$ cat config.mk
export PLATFORM = ihp-sg13g2
export DESIGN_NAME = lfsr_decrypt_engine
export DESIGN_NICKNAME = d
export VERILOG_FILES = /design/src/rtl/lfsr_decrypt_engine.sv
export SDC_FILE = /design/constraint.sdc
export NUM_CORES = 1
export LEC_CHECK = 0
export BUFFER_PORTS_ARGS = -buffer_cell sg13g2_buf_4
export CAP_MARGIN = 5
export CORE_MARGIN = 22
export CORE_UTILIZATION = 45
export CTS_CLUSTER_DIAMETER = 120
export CTS_CLUSTER_SIZE = 8
export DETAILED_ROUTE_END_ITERATION = 12
export GPL_TIMING_DRIVEN = 0
export PLACE_DENSITY_LB_ADDON = 0.08
export SLEW_MARGIN = 20
export SYNTH_ARGS = -nofsm -noshare
export SYNTH_HDL_FRONTEND = slang
export SYNTH_SLANG_ARGS = --single-unit
$ cat constraint.sdc
create_clock -name clk -period 4.36 [get_ports clk]
set_input_delay 0.218 -clock clk [delete_from_list [all_inputs] [get_ports clk]]
set_output_delay 0.218 -clock clk [all_outputs]
set_load 0.02 [all_outputs]
$ cat src/rtl/lfsr_decrypt_engine.sv
// lfsr_decrypt_engine: recovers the LFSR seed and tap pattern from a known
// preamble, decrypts the message into data memory, then strips the leading
// preamble characters and pads the freed tail.
module lfsr_decrypt_engine #(
    parameter int                         DATA_W      = 8,
    parameter int                         LFSR_W      = 6,
    parameter int                         NUM_TAPS    = 6,
    parameter logic [NUM_TAPS*LFSR_W-1:0] TAP_TABLE   = {6'h39, 6'h36, 6'h33, 6'h30, 6'h2D, 6'h21},
    parameter int                         MSG_LEN     = 64,
    parameter int                         TRIAL_DEPTH = 7,
    parameter int                         ENC_BASE    = 64,
    parameter int                         DEC_BASE    = 0,
    parameter logic [DATA_W-1:0]          PRE_CHAR    = 8'h5F,
    parameter logic [DATA_W-1:0]          PAD_CHAR    = 8'h20,
    parameter int                         ADDR_W      = 8
) (
    input  logic                         clk,
    input  logic                         init,
    input  logic                         start,
    output logic [ADDR_W-1:0]            mem_raddr,
    input  logic [DATA_W-1:0]            mem_rdata,
    output logic                         mem_we,
    output logic [ADDR_W-1:0]            mem_waddr,
    output logic [DATA_W-1:0]            mem_wdata,
    output logic                         busy,
    output logic                         done,
    output logic                         err,
    output logic [$clog2(NUM_TAPS)-1:0]  tap_idx,
    output logic [$clog2(MSG_LEN+1)-1:0] pre_len
);

    localparam int TI_W  = $clog2(NUM_TAPS);
    localparam int PL_W  = $clog2(MSG_LEN + 1);
    localparam int CNT_W = $clog2(MSG_LEN + 2);
    localparam int OBS_W = TRIAL_DEPTH * LFSR_W;

    localparam logic [ADDR_W-1:0] ENC_A   = ADDR_W'(ENC_BASE);
    localparam logic [ADDR_W-1:0] DEC_A   = ADDR_W'(DEC_BASE);
    localparam logic [CNT_W-1:0]  MSG_C   = CNT_W'(MSG_LEN);
    localparam logic [CNT_W-1:0]  TD_C    = CNT_W'(TRIAL_DEPTH);
    localparam logic [CNT_W-1:0]  ONE_C   = CNT_W'(1);
    localparam logic [CNT_W-1:0]  TWO_C   = CNT_W'(2);
    localparam logic [PL_W-1:0]   MSG_P   = PL_W'(MSG_LEN);
    localparam logic [PL_W-1:0]   ONE_P   = PL_W'(1);
    localparam logic [LFSR_W-1:0] PRE_LOW = PRE_CHAR[LFSR_W-1:0];

    typedef enum logic [2:0] {
        S_IDLE, S_SEED, S_MATCH, S_FAIL, S_DECODE, S_COMPACT, S_PAD, S_DONE
    } state_t;

    function automatic logic [LFSR_W-1:0] lfsr_step(input logic [LFSR_W-1:0] s,
                                                    input logic [LFSR_W-1:0] t);
        return {s[LFSR_W-2:0], ^(s & t)};
    endfunction

    state_t                state_q, state_d;
    logic [CNT_W-1:0]      cnt_q, cnt_d;
    logic [OBS_W-1:0]      obs_q, obs_d;
    logic [LFSR_W-1:0]     cand_q [NUM_TAPS];
    logic [LFSR_W-1:0]     cand_d [NUM_TAPS];
    logic [LFSR_W-1:0]     cand_nxt [NUM_TAPS];
    logic [NUM_TAPS-1:0]   alive_q, alive_d;
    logic [LFSR_W-1:0]     s_q, s_d;
    logic [LFSR_W-1:0]     tap_q, tap_d;
    logic [TI_W-1:0]       tap_idx_q, tap_idx_d;
    logic [PL_W-1:0]       pre_len_q, pre_len_d;
    logic                  pre_run_q, pre_run_d;
    logic                  err_q, err_d;
    logic [DATA_W-1:0]     dec_char;
    logic [CNT_W-1:0]      pre_c;
    logic [CNT_W-1:0]      comp_n;

    assign dec_char = mem_rdata ^ DATA_W'(s_q);
    assign pre_c    = CNT_W'(pre_len_q);
    assign comp_n   = MSG_C - pre_c;
    assign tap_idx  = tap_idx_q;
    assign pre_len  = pre_len_q;
    assign err      = err_q;

    // Advance every candidate LFSR by one step under its own tap pattern.
    always_comb begin
        for (int i = 0; i < NUM_TAPS; i++) begin
            cand_nxt[i] = lfsr_step(cand_q[i], TAP_TABLE[i*LFSR_W +: LFSR_W]);
        end
    end

    // Next-state logic and memory port drive for every phase of a run.
    always_comb begin
        state_d   = state_q;
        cnt_d     = cnt_q + ONE_C;
        obs_d     = obs_q;
        cand_d    = cand_q;
        alive_d   = alive_q;
        s_d       = s_q;
        tap_d     = tap_q;
        tap_idx_d = tap_idx_q;
        pre_len_d = pre_len_q;
        pre_run_d = pre_run_q;
        err_d     = err_q;
        mem_raddr = '0;
        mem_we    = 1'b0;
        mem_waddr = '0;
        mem_wdata = '0;
        busy      = 1'b0;
        done      = 1'b0;
        case (state_q)
            S_IDLE: begin
                cnt_d = '0;
                if (start) begin
                    err_d     = 1'b0;
                    pre_len_d = '0;
                    tap_idx_d = '0;
                    state_d   = S_SEED;
                end
            end
            S_SEED: begin
                busy = 1'b1;
                if (cnt_q < TD_C) begin
                    mem_raddr = ENC_A + ADDR_W'(cnt_q);
                end
                if (cnt_q != '0) begin
                    obs_d = {mem_rdata[LFSR_W-1:0] ^ PRE_LOW, obs_q[OBS_W-1:LFSR_W]};
                end
                if (cnt_q == TD_C) begin
                    state_d = S_MATCH;
                    cnt_d   = '0;
                    s_d     = obs_d[LFSR_W-1:0];
                    alive_d = '1;
                    for (int i = 0; i < NUM_TAPS; i++) begin
                        cand_d[i] = obs_d[LFSR_W-1:0];
                    end
                end
            end
            S_MATCH: begin
                busy  = 1'b1;
                obs_d = obs_q >> LFSR_W;
                for (int i = 0; i < NUM_TAPS; i++) begin
                    cand_d[i]  = cand_nxt[i];
                    alive_d[i] = alive_q[i] & (cand_nxt[i] == obs_q[2*LFSR_W-1:LFSR_W]);
                end
                if (cnt_q == TD_C - TWO_C) begin
                    cnt_d = '0;
                    if (|alive_d) begin
                        state_d   = S_DECODE;
                        pre_run_d = 1'b1;
                        for (int i = NUM_TAPS - 1; i >= 0; i--) begin
                            if (alive_d[i]) begin
                                tap_idx_d = TI_W'(i);
                                tap_d     = TAP_TABLE[i*LFSR_W +: LFSR_W];
                            end
                        end
                    end else begin
                        state_d = S_FAIL;
                        err_d   = 1'b1;
                    end
                end
            end
            S_FAIL: begin
                done    = 1'b1;
                state_d = S_IDLE;
            end
            S_DECODE: begin
                busy = 1'b1;
                if (cnt_q < MSG_C) begin
                    mem_raddr = ENC_A + ADDR_W'(cnt_q);
                end
                if (cnt_q != '0) begin
                    mem_we    = 1'b1;
                    mem_waddr = DEC_A + ADDR_W'(cnt_q - ONE_C);
                    mem_wdata = dec_char;
                    s_d       = lfsr_step(s_q, tap_q);
                    if (pre_run_q && (dec_char == PRE_CHAR)) begin
                        pre_len_d = pre_len_q + ONE_P;
                    end else begin
                        pre_run_d = 1'b0;
                    end
                end
                if (cnt_q == MSG_C) begin
                    cnt_d = '0;
                    if (pre_len_d == '0) begin
                        state_d = S_DONE;
                    end else if (pre_len_d == MSG_P) begin
                        state_d = S_PAD;
                    end else begin
                        state_d = S_COMPACT;
                    end
                end
            end
            S_COMPACT: begin
                busy = 1'b1;
                if (cnt_q < comp_n) begin
                    mem_raddr = DEC_A + ADDR_W'(pre_len_q) + ADDR_W'(cnt_q);
                end
                if (cnt_q != '0) begin
                    mem_we    = 1'b1;
                    mem_waddr = DEC_A + ADDR_W'(cnt_q - ONE_C);
                    mem_wdata = mem_rdata;
                end
                if (cnt_q == comp_n) begin
                    state_d = S_PAD;
                    cnt_d   = '0;
                end
            end
            S_PAD: begin
                busy      = 1'b1;
                mem_we    = 1'b1;
                mem_waddr = DEC_A + ADDR_W'(comp_n + cnt_q);
                mem_wdata = PAD_CHAR;
                if (cnt_q == pre_c - ONE_C) begin
                    state_d = S_DONE;
                    cnt_d   = '0;
                end
            end
            S_DONE: begin
                done    = 1'b1;
                state_d = S_IDLE;
            end
            default: begin
                state_d = S_IDLE;
            end
        endcase
    end

    // State and datapath registers; init aborts a run immediately.
    always_ff @(posedge clk or posedge init) begin
        if (init) begin
            state_q   <= S_IDLE;
            cnt_q     <= '0;
            obs_q     <= '0;
            for (int i = 0; i < NUM_TAPS; i++) begin
                cand_q[i] <= '0;
            end
            alive_q   <= '0;
            s_q       <= '0;
            tap_q     <= '0;
            tap_idx_q <= '0;
            pre_len_q <= '0;
            pre_run_q <= 1'b0;
            err_q     <= 1'b0;
        end else begin
            state_q   <= state_d;
            cnt_q     <= cnt_d;
            obs_q     <= obs_d;
            cand_q    <= cand_d;
            alive_q   <= alive_d;
            s_q       <= s_d;
            tap_q     <= tap_d;
            tap_idx_q <= tap_idx_d;
            pre_len_q <= pre_len_d;
            pre_run_q <= pre_run_d;
            err_q     <= err_d;
        end
    end

endmodule

==> metrics.txt, run 1 <==
DR vias=6913; Synth Warn #=1; Filler cells=1676; Worst-Skew Late Latency=0.37 ns; Final HPWL DP=24.3 mm; cell accounting for the most synthesized area=dfrbpq_1; # resized after CTS=0; max-fanout violation count=1; gr usage total=0.0894; initial core utilization=0.455; Seq/Total Area, Yosys=0.418; leakage=0.979 uW; postcts setup bufs=0; core area=30400 um^2; Power Density=324 nW/um^2; worst-margin pin slew=0.470 ns; Worst Setup End Kind=output port; row count=46; Metal4 routed WL=1.27 mm; DR iter-0 viols=330; P_int=3890 uW; largest net degree at the start of global routing=17; Psw=1510 uW; min-delay src=mem_rdata[0]; Tapcells=0; status=complete, but fails checks; Die W=219 um; crit path launch=pre_len[0]; drc violations=0; Seq pwr share=0.397; clk buf depth=3; fin crit share=0.667; Cell Area, Synth=13800 um^2; first-pass GRT wire length=49.4 mm; RSZ-0062 raised after global routing=false; Placer Congestion=0.522; routed vias/inst=6.65; Slew HR=0.813; FF/Latch Area=5780 um^2; worst min path class=in2reg; CTS clk-pin slew, worst paths=0.02 ns; full die area=48100 um^2; die height=219 um; Routed Antenna Nets=0; fraction of layout cells with a size suffix above 1=0.151; DR pass1 iterations=4; Hold WS=0.0339 ns; CTS Buf Count=49; Net Sw Frac=0.279; initial antenna violation count=0; worst reg2reg startpoint=cnt_q[2]; Layout area overhead=20.5%; CP Launch Type=flop; CP required=4.14 ns; combinational power share=0.317; clock skew=0.0101 ns; CTS tree=built; Seq cells post-synth=118; Diodes inserted=0; clock share of power=0.286; Max-Cap Viols=0; failing checks=max-fanout violations; Final min period=2.91 ns; syn avg cell area=16.1 um^2; Nets=1042; Fmax=0.344 GHz; drt total wl=31.6 mm; area of the multi-input gates=6960 um^2; max-slew violations=0; Peak VDD IR=3450 uV; CTS root buf=buf_8; Fin. Hold Viols=0; # port buffers=48; # H-tree levels=5; DRT Metal2 WL=16.2 mm; final setup TNS=0 ns; synth unique cells=37; GRT Residual Overflow=0; Synth top area share=0.418; final setup fails=0; WL/cell=30.4 um; top cells by area, synth=dfrbpq_1, mux2_1, xnor2_1; vias in the first global route=7190; CTS Sinks=118; Syn Inst Count=858; # IOs=49; predominant post-synthesis flop cell=dfrbpq_1; Critical Path Fanout Max=8; WS Path Type=reg2out; CP arrival=2.69 ns; post-synthesis net count=869; Metal3 WL post-DR=14.1 mm
-- kinds of logic after synthesis --
| family | share of synthesized area |
|---|---|
| mux | 0.0817 |
| flops | 0.418 |
| simple gates | 0.204 |
| buf+inv | 0.0779 |
| compound gates | 0.117 |
| xor+xnor | 0.101 |
-- cells in the mapped netlist, types with 2 or more instances --
library cell and count:
dfrbpq_1 118, nand2_1 103, o21ai_1 71, xnor2_1 63, mux2_1 60, nor2_1 58, a22oi_1 41, a21oi_1 35
buf_1 34, xor2_1 33, nand3_1 31, inv_1 20, nor3_1 20, nor4_1 18, nor2b_1 17, buf_4 16
buf_8 14, and2_1 13, buf_2 13, nand3b_1 13, nand4_1 12, a221oi_1 7, and3_1 7, or2_1 7
a21o_1 5, inv_2 4, nand2b_1 4, or4_1 4, a21oi_2 3, nor4_2 3, and4_1 2, mux2_2 2
nor3_2 2, or3_1 2
-- sequential cells by signal, summed over array words and instances, names as in the netlist --
register / flops
s_q: 6
err: 1
tap_idx: 3
tap_q: 6
alive_q: 6
pre_len: 7
cnt_q: 7
state_q: 3
obs_q: 42
cand_nxt: 30
cand_q: 6
pre_run_q: 1
-- per-layer routing --
metal	part of all wire	track usage
Metal5	0	0
Metal4	0.040	0.00139
Metal2	0.51	0.221
Metal3	0.45	0.144
-- cell type report --
type                            instances  share of cell area
Buffer                                 77              0.0557
Clock buffer                           49              0.0904
Multi-Input combinational cell        638               0.418
Timing Repair Buffer                  122              0.0763
Clock inverter                         10             0.00327
Inverter                               25             0.00894
Sequential cell                       118               0.347
-- placed cells by master, fill, tap and decap left out, types with 41 or more instances in the layout --
cell,synthesis,final
mux2_1,60,60
o21ai_1,71,71
buf_1,34,104
dfrbpq_1,118,118
buf_8,14,47
xnor2_1,63,63
nand2_1,103,103
nor2_1,58,58
buf_4,16,64
a22oi_1,41,41
-- repair_timing --
| action | in CTS | in global routing |
|---|---|---|
| hold endpoints to repair | 4 | 0 |
| endpoints found under the setup margin | 0 | 0 |
| hold buffers | 4 | 0 |
-- per-stage QoR --
| stage | power (uW) | utilization | std cells | setup WS [ns] | area (um^2) |
|---|---|---|---|---|---|
| after floorplan | 3360 | - | 858 | 1.91 | 13800 |
| after global placement | 3740 | 0.478 | 906 | 1.04 | 14500 |
| after detailed placement | 3850 | 0.494 | 976 | 1.80 | 15000 |
| after CTS | 5400 | 0.548 | 1039 | 1.44 | 16600 |
| after global routing | 5650 | 0.548 | 1039 | 1.20 | 16600 |
| final | 5390 | 0.548 | 1039 | 1.45 | 16600 |
-- path summary, 6_finish.rpt --
path	to	slack (ns)	cells after the start
worst min register to register	tap_q[1]	0.29	2
worst min-delay path	obs_q[36]	0.03	2
min in group asynchronous	cnt_q[6]	0.30	3
worst max register to register	obs_q[21]	1.76	15
worst max-delay path	mem_raddr[4]	1.45	13
max in group asynchronous	obs_q[14]	3.33	6
-- worst max-delay path, stage by stage (launching register included) --
cell	delay [ns]
dfrbpq_1	0.23
buf_8	0.10
buf_1	0.16
nor3_1	0.13
a21oi_2	0.09
nand4_1	0.21
a221oi_1	0.23
nand2_1	0.11
a221oi_1	0.39
buf_8	0.17
buf_1	0.16
a21oi_1	0.10
o21ai_1	0.11
buf_4	0.13
-- power by group through the flow --
stage	clock network (uW)	logic (uW)	registers (uW)
2_1_floorplan	0	1250	2110
3_3_place_gp	0	1580	2160
3_5_place_dp	0	1690	2150
4_1_cts	1550	1710	2140
5_1_grt	1610	1870	2170
6_report	1540	1710	2140
No activity file was read; power rests on OpenSTA's default activity.
==> run 2, diff against run 1 <==
--- a/config.mk
+++ b/config.mk
@@ -5,6 +5,7 @@
 export SDC_FILE = /design/constraint.sdc
 export NUM_CORES = 1
 export LEC_CHECK = 0
+export ABC_AREA = 1
 export BUFFER_PORTS_ARGS = -buffer_cell sg13g2_buf_4
 export CAP_MARGIN = 5
 export CORE_MARGIN = 22
==> constraint.sdc (replaced) <==
create_clock -name clk -period 3 [get_ports clk]
set_input_delay 0.15 -clock clk [delete_from_list [all_inputs] [get_ports clk]]
set_output_delay 0.15 -clock clk [all_outputs]
set_load 0.02 [all_outputs]
==> metrics.txt, run 2 <==
status=complete, but fails checks; failing checks=max-fanout violations; CP arrival=2.51 ns (-0.18 ns); Layout area overhead=21.5%; commonest non-fill, non-tap cell in the layout=nand2_1; Synth top area share=0.459 (+0.0401); largest net degree at the start of global routing=17 (unchanged); Fin. Hold Viols=0 (unchanged); worst-margin pin slew=0.528 ns (+0.0579 ns); Final min period=2.66 ns; drc violations=0 (unchanged); CTS Buf Count=49 (unchanged); worst min path class=in2reg; Diodes inserted=0 (unchanged); Seq cells post-synth=118 (unchanged); CP Launch Type=flop; Die W=211 um (-3.6%); reg2reg end=cand_nxt[1]; clock skew=0.0118 ns (+0.00170 ns); DR iter-0 viols=342 (+3.6%); RSZ-0062 raised after global routing=false; CTS clk-pin slew, worst paths=0.02 ns (about the same); core area=27800 um^2 (-8.6%); DR vias=6403 (-7.4%); Nets=1038 (-0.38%); Hold EP=state_q[2]; WS Path Type=reg2out; synth unique cells=25 (-32%); first-pass GRT wire length=45.1 mm (-8.6%); placed cell area=13700 um^2 (-9.0%); FF/Latch Area=5780 um^2 (unchanged); initial antenna violation count=0 (unchanged); Compound-Gate Fraction of Synth Area=0.134 (+0.0174); Max-Cap Viols=0 (unchanged); final design area excluding fillers=15300 um^2 (-7.9%); vias in the first global route=6654 (-7.5%); fraction of layout cells with a size suffix above 1=0.129 (-0.0226); post-synthesis simple-gate area fraction=0.216 (+0.0114); gr usage total=0.0881 (-0.00130); Final HPWL DP=21.8 mm (-10%); Worst Setup End Kind=output port; Tapcells=0 (unchanged); # H-tree levels=5 (unchanged); leakage=0.874 uW (-11%); initial core utilization=0.454 (-0.000963); Worst-Skew Late Latency=0.37 ns (about the same); post-synthesis xor/xnor area fraction=0.0875 (-0.0134); syn avg cell area=14.5 um^2 (-10%); Filler cells=1594 (-4.9%); Cell Area, Synth=12600 um^2 (-8.7%); DR pass1 iterations=4 (unchanged); Metal4 routed WL=882 um (-31%); commonest non-fill, non-tap cells in the layout=nand2_1, dfrbpq_1, inv_1, nor2_1, buf_1; Power Density=601 nW/um^2 (+85%); Placer Congestion=0.508 (-2.6%); routed vias/inst=6.19 (-7.0%); die height=211 um (-3.6%); reg2reg setup slack=0.61 ns (-1.15 ns); drt total wl=28.9 mm (-8.5%); Fmax=0.376 GHz; # port buffers=48 (unchanged); Synth Warn #=1 (unchanged); max reg flops=42 (unchanged); Overall Power=9200 uW (+71%); full die area=44700 um^2 (-7.0%); post-synthesis net count=883 (+1.6%); slowest CP cell=nor2_1; row count=44 (-4.3%); worst reg2reg startpoint=state_q[0]; combinational family with the most area after synthesis=simple AND/OR/NAND/NOR gates; Peak VDD IR=10600 uV (+210%); mux cell area share after synthesis=0.0288 (-0.0529); max-slew violations=0 (unchanged); predominant post-synthesis flop cell=dfrbpq_1; Seq/Total Area, Yosys=0.459 (+0.0401); # IOs=49 (unchanged); CTS root buf=buf_8; final setup fails=0 (unchanged); top cells by area, synth=dfrbpq_1, nand2_1, xnor2_1; clk buf depth=3 (unchanged); Slew HR=0.789 (-0.0231); count leader, synth=nand2_1; Metal3 WL post-DR=13.1 mm (-7.1%); CTS Sinks=118 (unchanged); DRT Metal2 WL=14.9 mm (-8.0%); min-delay src=start; Syn Inst Count=872 (+1.6%); Critical Path Fanout Max=8 (unchanged); area of the multi-input gates=5880 um^2 (-16%); CTS tree=built; Largest Register=obs_q; CP required=2.85 ns (-1.29 ns); cell accounting for the most synthesized area=dfrbpq_1; fin crit share=0.887; max-fanout violation count=1 (unchanged); slowest stage delay, CP=0.22 ns (-0.17 ns); Synth top cells by count=nand2_1, dfrbpq_1, inv_1; Routed Antenna Nets=0 (unchanged); Hold Path Stages=5 (+3); worst path cell trace=buf_2 -> buf_1 -> nor2_1 -> nand3_1 -> nor2_1 -> buf_2 -> buf_1 -> buf_2 -> buf_1 -> nor2_1 -> inv_1 -> o21ai_1 -> buf_4; GRT Residual Overflow=0 (unchanged); WL/cell=27.9 um (-8.2%); postcts setup bufs=0 (unchanged); Worst Reg-to-Reg Cells=16 (+1)
-- run 2: cell families after synthesis --
kind of cell,after synthesis
simple gates,344
buf+inv,140
compound gates,174
flops,118
xor+xnor,76
mux,20
-- run 2: repair_timing --
action	in CTS	in global routing
hold buffers	6	0
resized for setup	0	0
hold endpoints to repair	6	0
-- run 2: layout make-up --
cell class / instances / share of cell area
timing repair buffer: 104 / 0.0755
clock buffer: 49 / 0.0982
multi-input combinational: 614 / 0.384
sequential: 118 / 0.377
inverter: 89 / 0.0322
buffer: 51 / 0.0297
clock inverter: 10 / 0.00355
-- run 2: worst max-delay path by stage --
stage	startpoint	end	depth (start not counted)
2_1_floorplan	init	alive_q[0]	1
3_3_place_gp	init	pre_len[6]	2
3_5_place_dp	state_q[0]	cand_nxt[1]	16
4_1_cts	cnt_q[4]	mem_waddr[1]	13
5_1_grt	cnt_q[1]	mem_waddr[4]	13
6_report	cnt_q[4]	mem_waddr[4]	13
-- run 2: power by group --
| part | switching (uW) | internal, uW | total, uW |
|---|---|---|---|
| Clock | 650 | 1590 | 2240 |
| Combinational | 2150 | 1390 | 3540 |
| Sequential | 298 | 3130 | 3420 |
-- run 2: worst max-delay path, delay by kind of cell (launching register included) --
family	cells	cell delay, ns
AO/OA/AOI/OAI	1	0.14
flip-flops	1	0.17
AND/OR/NAND/NOR	4	0.66
buffers and inverters	8	1.17
-- run 2: per-layer routing --
layer	share of wire	global-route usage	vias up
Metal5	0.00017	0	-
Metal4	0.031	0.00508	4
Metal3	0.45	0.142	164
Metal2	0.52	0.214	2980
Metal1	-	-	3255
-- run 2: stage by stage --
step	hold WS, ns	setup TNS, ns	setup WS, ns	util	instances
final	0.106	0	0.338	0.552	1035
after global routing	0.124	0	0.0914	0.552	1035
after CTS	0.0886	0	0.304	0.552	1035
after detailed placement	0.278	0	0.677	0.492	970
after global placement	0.277	-20.08	-0.202	0.479	920
after floorplan	0.249	0	0.620	-	872
==> run 3, diff against run 2 <==
--- a/config.mk
+++ b/config.mk
@@ -15,6 +15,7 @@
 export DETAILED_ROUTE_END_ITERATION = 12
 export GPL_TIMING_DRIVEN = 0
 export PLACE_DENSITY_LB_ADDON = 0.08
+export RECOVER_POWER = 100
 export SLEW_MARGIN = 20
 export SYNTH_ARGS = -nofsm -noshare
 export SYNTH_HDL_FRONTEND = slang
==> metrics.txt, run 3 (same netlist as run 2, synthesis figures left out) <==
Metal3 WL post-DR=13.2 mm (+0.96%); CP Launch Type=flop; slowest stage delay, CP=0.21 ns (about the same); status=complete, but fails checks; failing checks=max-fanout violations; Diodes inserted=0 (unchanged); Filler cells=1635 (+2.6%); Worst path most repeated cell=buf_1; vias in the first global route=6654 (unchanged); max reg flops=42 (unchanged); gr usage total=0.0881 (unchanged); DR pass1 iterations=4 (unchanged); area of the multi-input gates=5850 um^2 (-0.56%); RSZ-0062 raised after global routing=false; CTS Buf Count=49 (unchanged); drc violations=0 (unchanged); Worst-Skew Late Latency=0.37 ns (about the same); # port buffers=48 (unchanged); WS Path Type=reg2out; WL/cell=28.0 um (+0.41%); reg2reg setup slack=0.44 ns (-0.17 ns); Metal4 routed WL=976 um (+11%); Crit path max-delay family=buffers and inverters; full die area=44700 um^2 (unchanged); Tapcells=0 (unchanged); routed vias/inst=6.21 (+0.45%); die height=211 um (unchanged); postcts setup bufs=0 (unchanged); # H-tree levels=5 (unchanged); min-delay src=start; Final HPWL DP=21.8 mm (unchanged); final setup TNS=0 ns (unchanged); drt total wl=29.0 mm (+0.41%); DRT Metal2 WL=14.8 mm (-0.74%); CTS tree=built; GRT Residual Overflow=0 (unchanged); fin crit share=0.898 (+0.0108); max-fanout violation count=1 (unchanged); CP arrival=2.54 ns (+0.03 ns); DR iter-0 viols=334 (-2.3%); crit path launch=cnt_q[4]; worst path cell trace=buf_1 -> buf_1 -> nor2_1 -> nand3_1 -> nor2_1 -> buf_1 -> buf_1 -> buf_1 -> buf_1 -> nor2_1 -> inv_1 -> o21ai_1 -> buf_4; first-pass GRT wire length=45.1 mm (unchanged); Nets=1038 (unchanged); Placer Congestion=0.508 (unchanged); FF/Latch Area=5780 um^2 (unchanged); largest net degree at the start of global routing=17 (unchanged); slowest CP cell=nor2_1; CTS clk-pin slew, worst paths=0.02 ns (about the same); final setup fails=0 (unchanged); row count=44 (unchanged); # resized after CTS=0 (unchanged); Power Density=603 nW/um^2 (+0.43%); clk buf depth=3 (unchanged); # IOs=49 (unchanged); fraction of layout cells with a size suffix above 1=0.0725 (-0.0560); Largest Register=obs_q; Max-Cap Viols=0 (unchanged); core area=27800 um^2 (unchanged); CTS root buf=buf_8; worst min path class=in2reg; Fin. Hold Viols=0 (unchanged); Max Used Layer=Metal5; Critical Path Fanout Max=8 (unchanged); Peak VDD IR=10600 uV (-0.10%); max-slew violations=0 (unchanged); Layout area overhead=18.7%; Routed Antenna Nets=0 (unchanged); Slew HR=0.806 (+0.0161); DR vias=6432 (+0.45%); Fmax=0.371 GHz (-1.2%); initial antenna violation count=0 (unchanged); initial core utilization=0.454 (unchanged); CTS Sinks=118 (unchanged); commonest non-fill, non-tap cell in the layout=nand2_1; worst-margin pin slew=0.487 ns (-0.0404 ns); clock skew=0.0123 ns (+0.000551 ns); Hold WS=0.106 ns (+0.000251 ns); leakage=0.881 uW (+0.88%); Worst Path Buf+Inv=8 (unchanged); worst reg2reg startpoint=state_q[0]; Final min period=2.69 ns (+0.0323 ns); Die W=211 um (unchanged); commonest non-fill, non-tap cells in the layout=nand2_1, buf_1, dfrbpq_1, inv_1, nor2_1; CP required=2.85 ns (about the same); Worst Setup End Kind=output port
==> run 3: cell types whose count changed in the layout (fill, tap and decap cells not counted), moves of 3 or more <==
cell    before  now
buf_1       77  127
buf_4       49   12
buf_2       22    9
nor2_1      77   80
nor2_2       3    0
nor3_1       7   10
nor3_2       4    1
==> run 3: repair_timing <==
action	CTS	global route
hold buffers	6	0
endpoints found under the setup margin	0	0
hold endpoints to repair	6	0
==> run 3: stage by stage <==
step	cell area (um^2)	power, uW	cells	util	setup slack [ns]
6_report	15000	9030	1035	0.539	0.306
5_1_grt	15000	9580	1035	0.539	0.0532
4_1_cts	15300	9200	1035	0.552	0.304
3_5_place_dp	13700	6930	970	0.492	0.677
3_3_place_gp	13300	6770	920	0.479	-0.202
2_1_floorplan	12600	5810	872	-	0.620
==> run 3: worst paths after layout <==
check / endpoint / cells after the start
max: mem_waddr[4] / 13
min: state_q[2] / 5
max reg2reg: cand_nxt[1] / 16
min reg2reg: obs_q[33] / 2
max in group asynchronous: cand_nxt[35] / 6
min in group asynchronous: obs_q[15] / 4
==> run 3: layer usage <==
| metal | up-vias | GRT usage |
|---|---|---|
| Metal5 | - | 0 |
| Metal4 | 2 | 0.00508 |
| Metal3 | 170 | 0.142 |
| Metal2 | 3002 | 0.214 |
| Metal1 | 3258 | - |
==> run 3: tightest hold or removal path, cell delays in order <==
cell      delay, ns
buf_4          0.06
nor2_1         0.06
nor2_1         0.06
nand2b_1       0.06
a21oi_1        0.04
==> run 3: cell type report <==
type / count / area share
plain buffers: 51 / 0.0263
clock buffers: 49 / 0.100
clock inverters: 10 / 0.00364
inverters: 89 / 0.0329
multi-input cells: 614 / 0.391
flip-flops and latches: 118 / 0.386
repair buffers: 104 / 0.0599
==> run 3: where the power goes <==
| group | total [uW] | internal, uW | switching (uW) |
|---|---|---|---|
| registers | 3420 | 3130 | 292 |
| logic | 3370 | 1240 | 2130 |
| clock network | 2240 | 1590 | 651 |
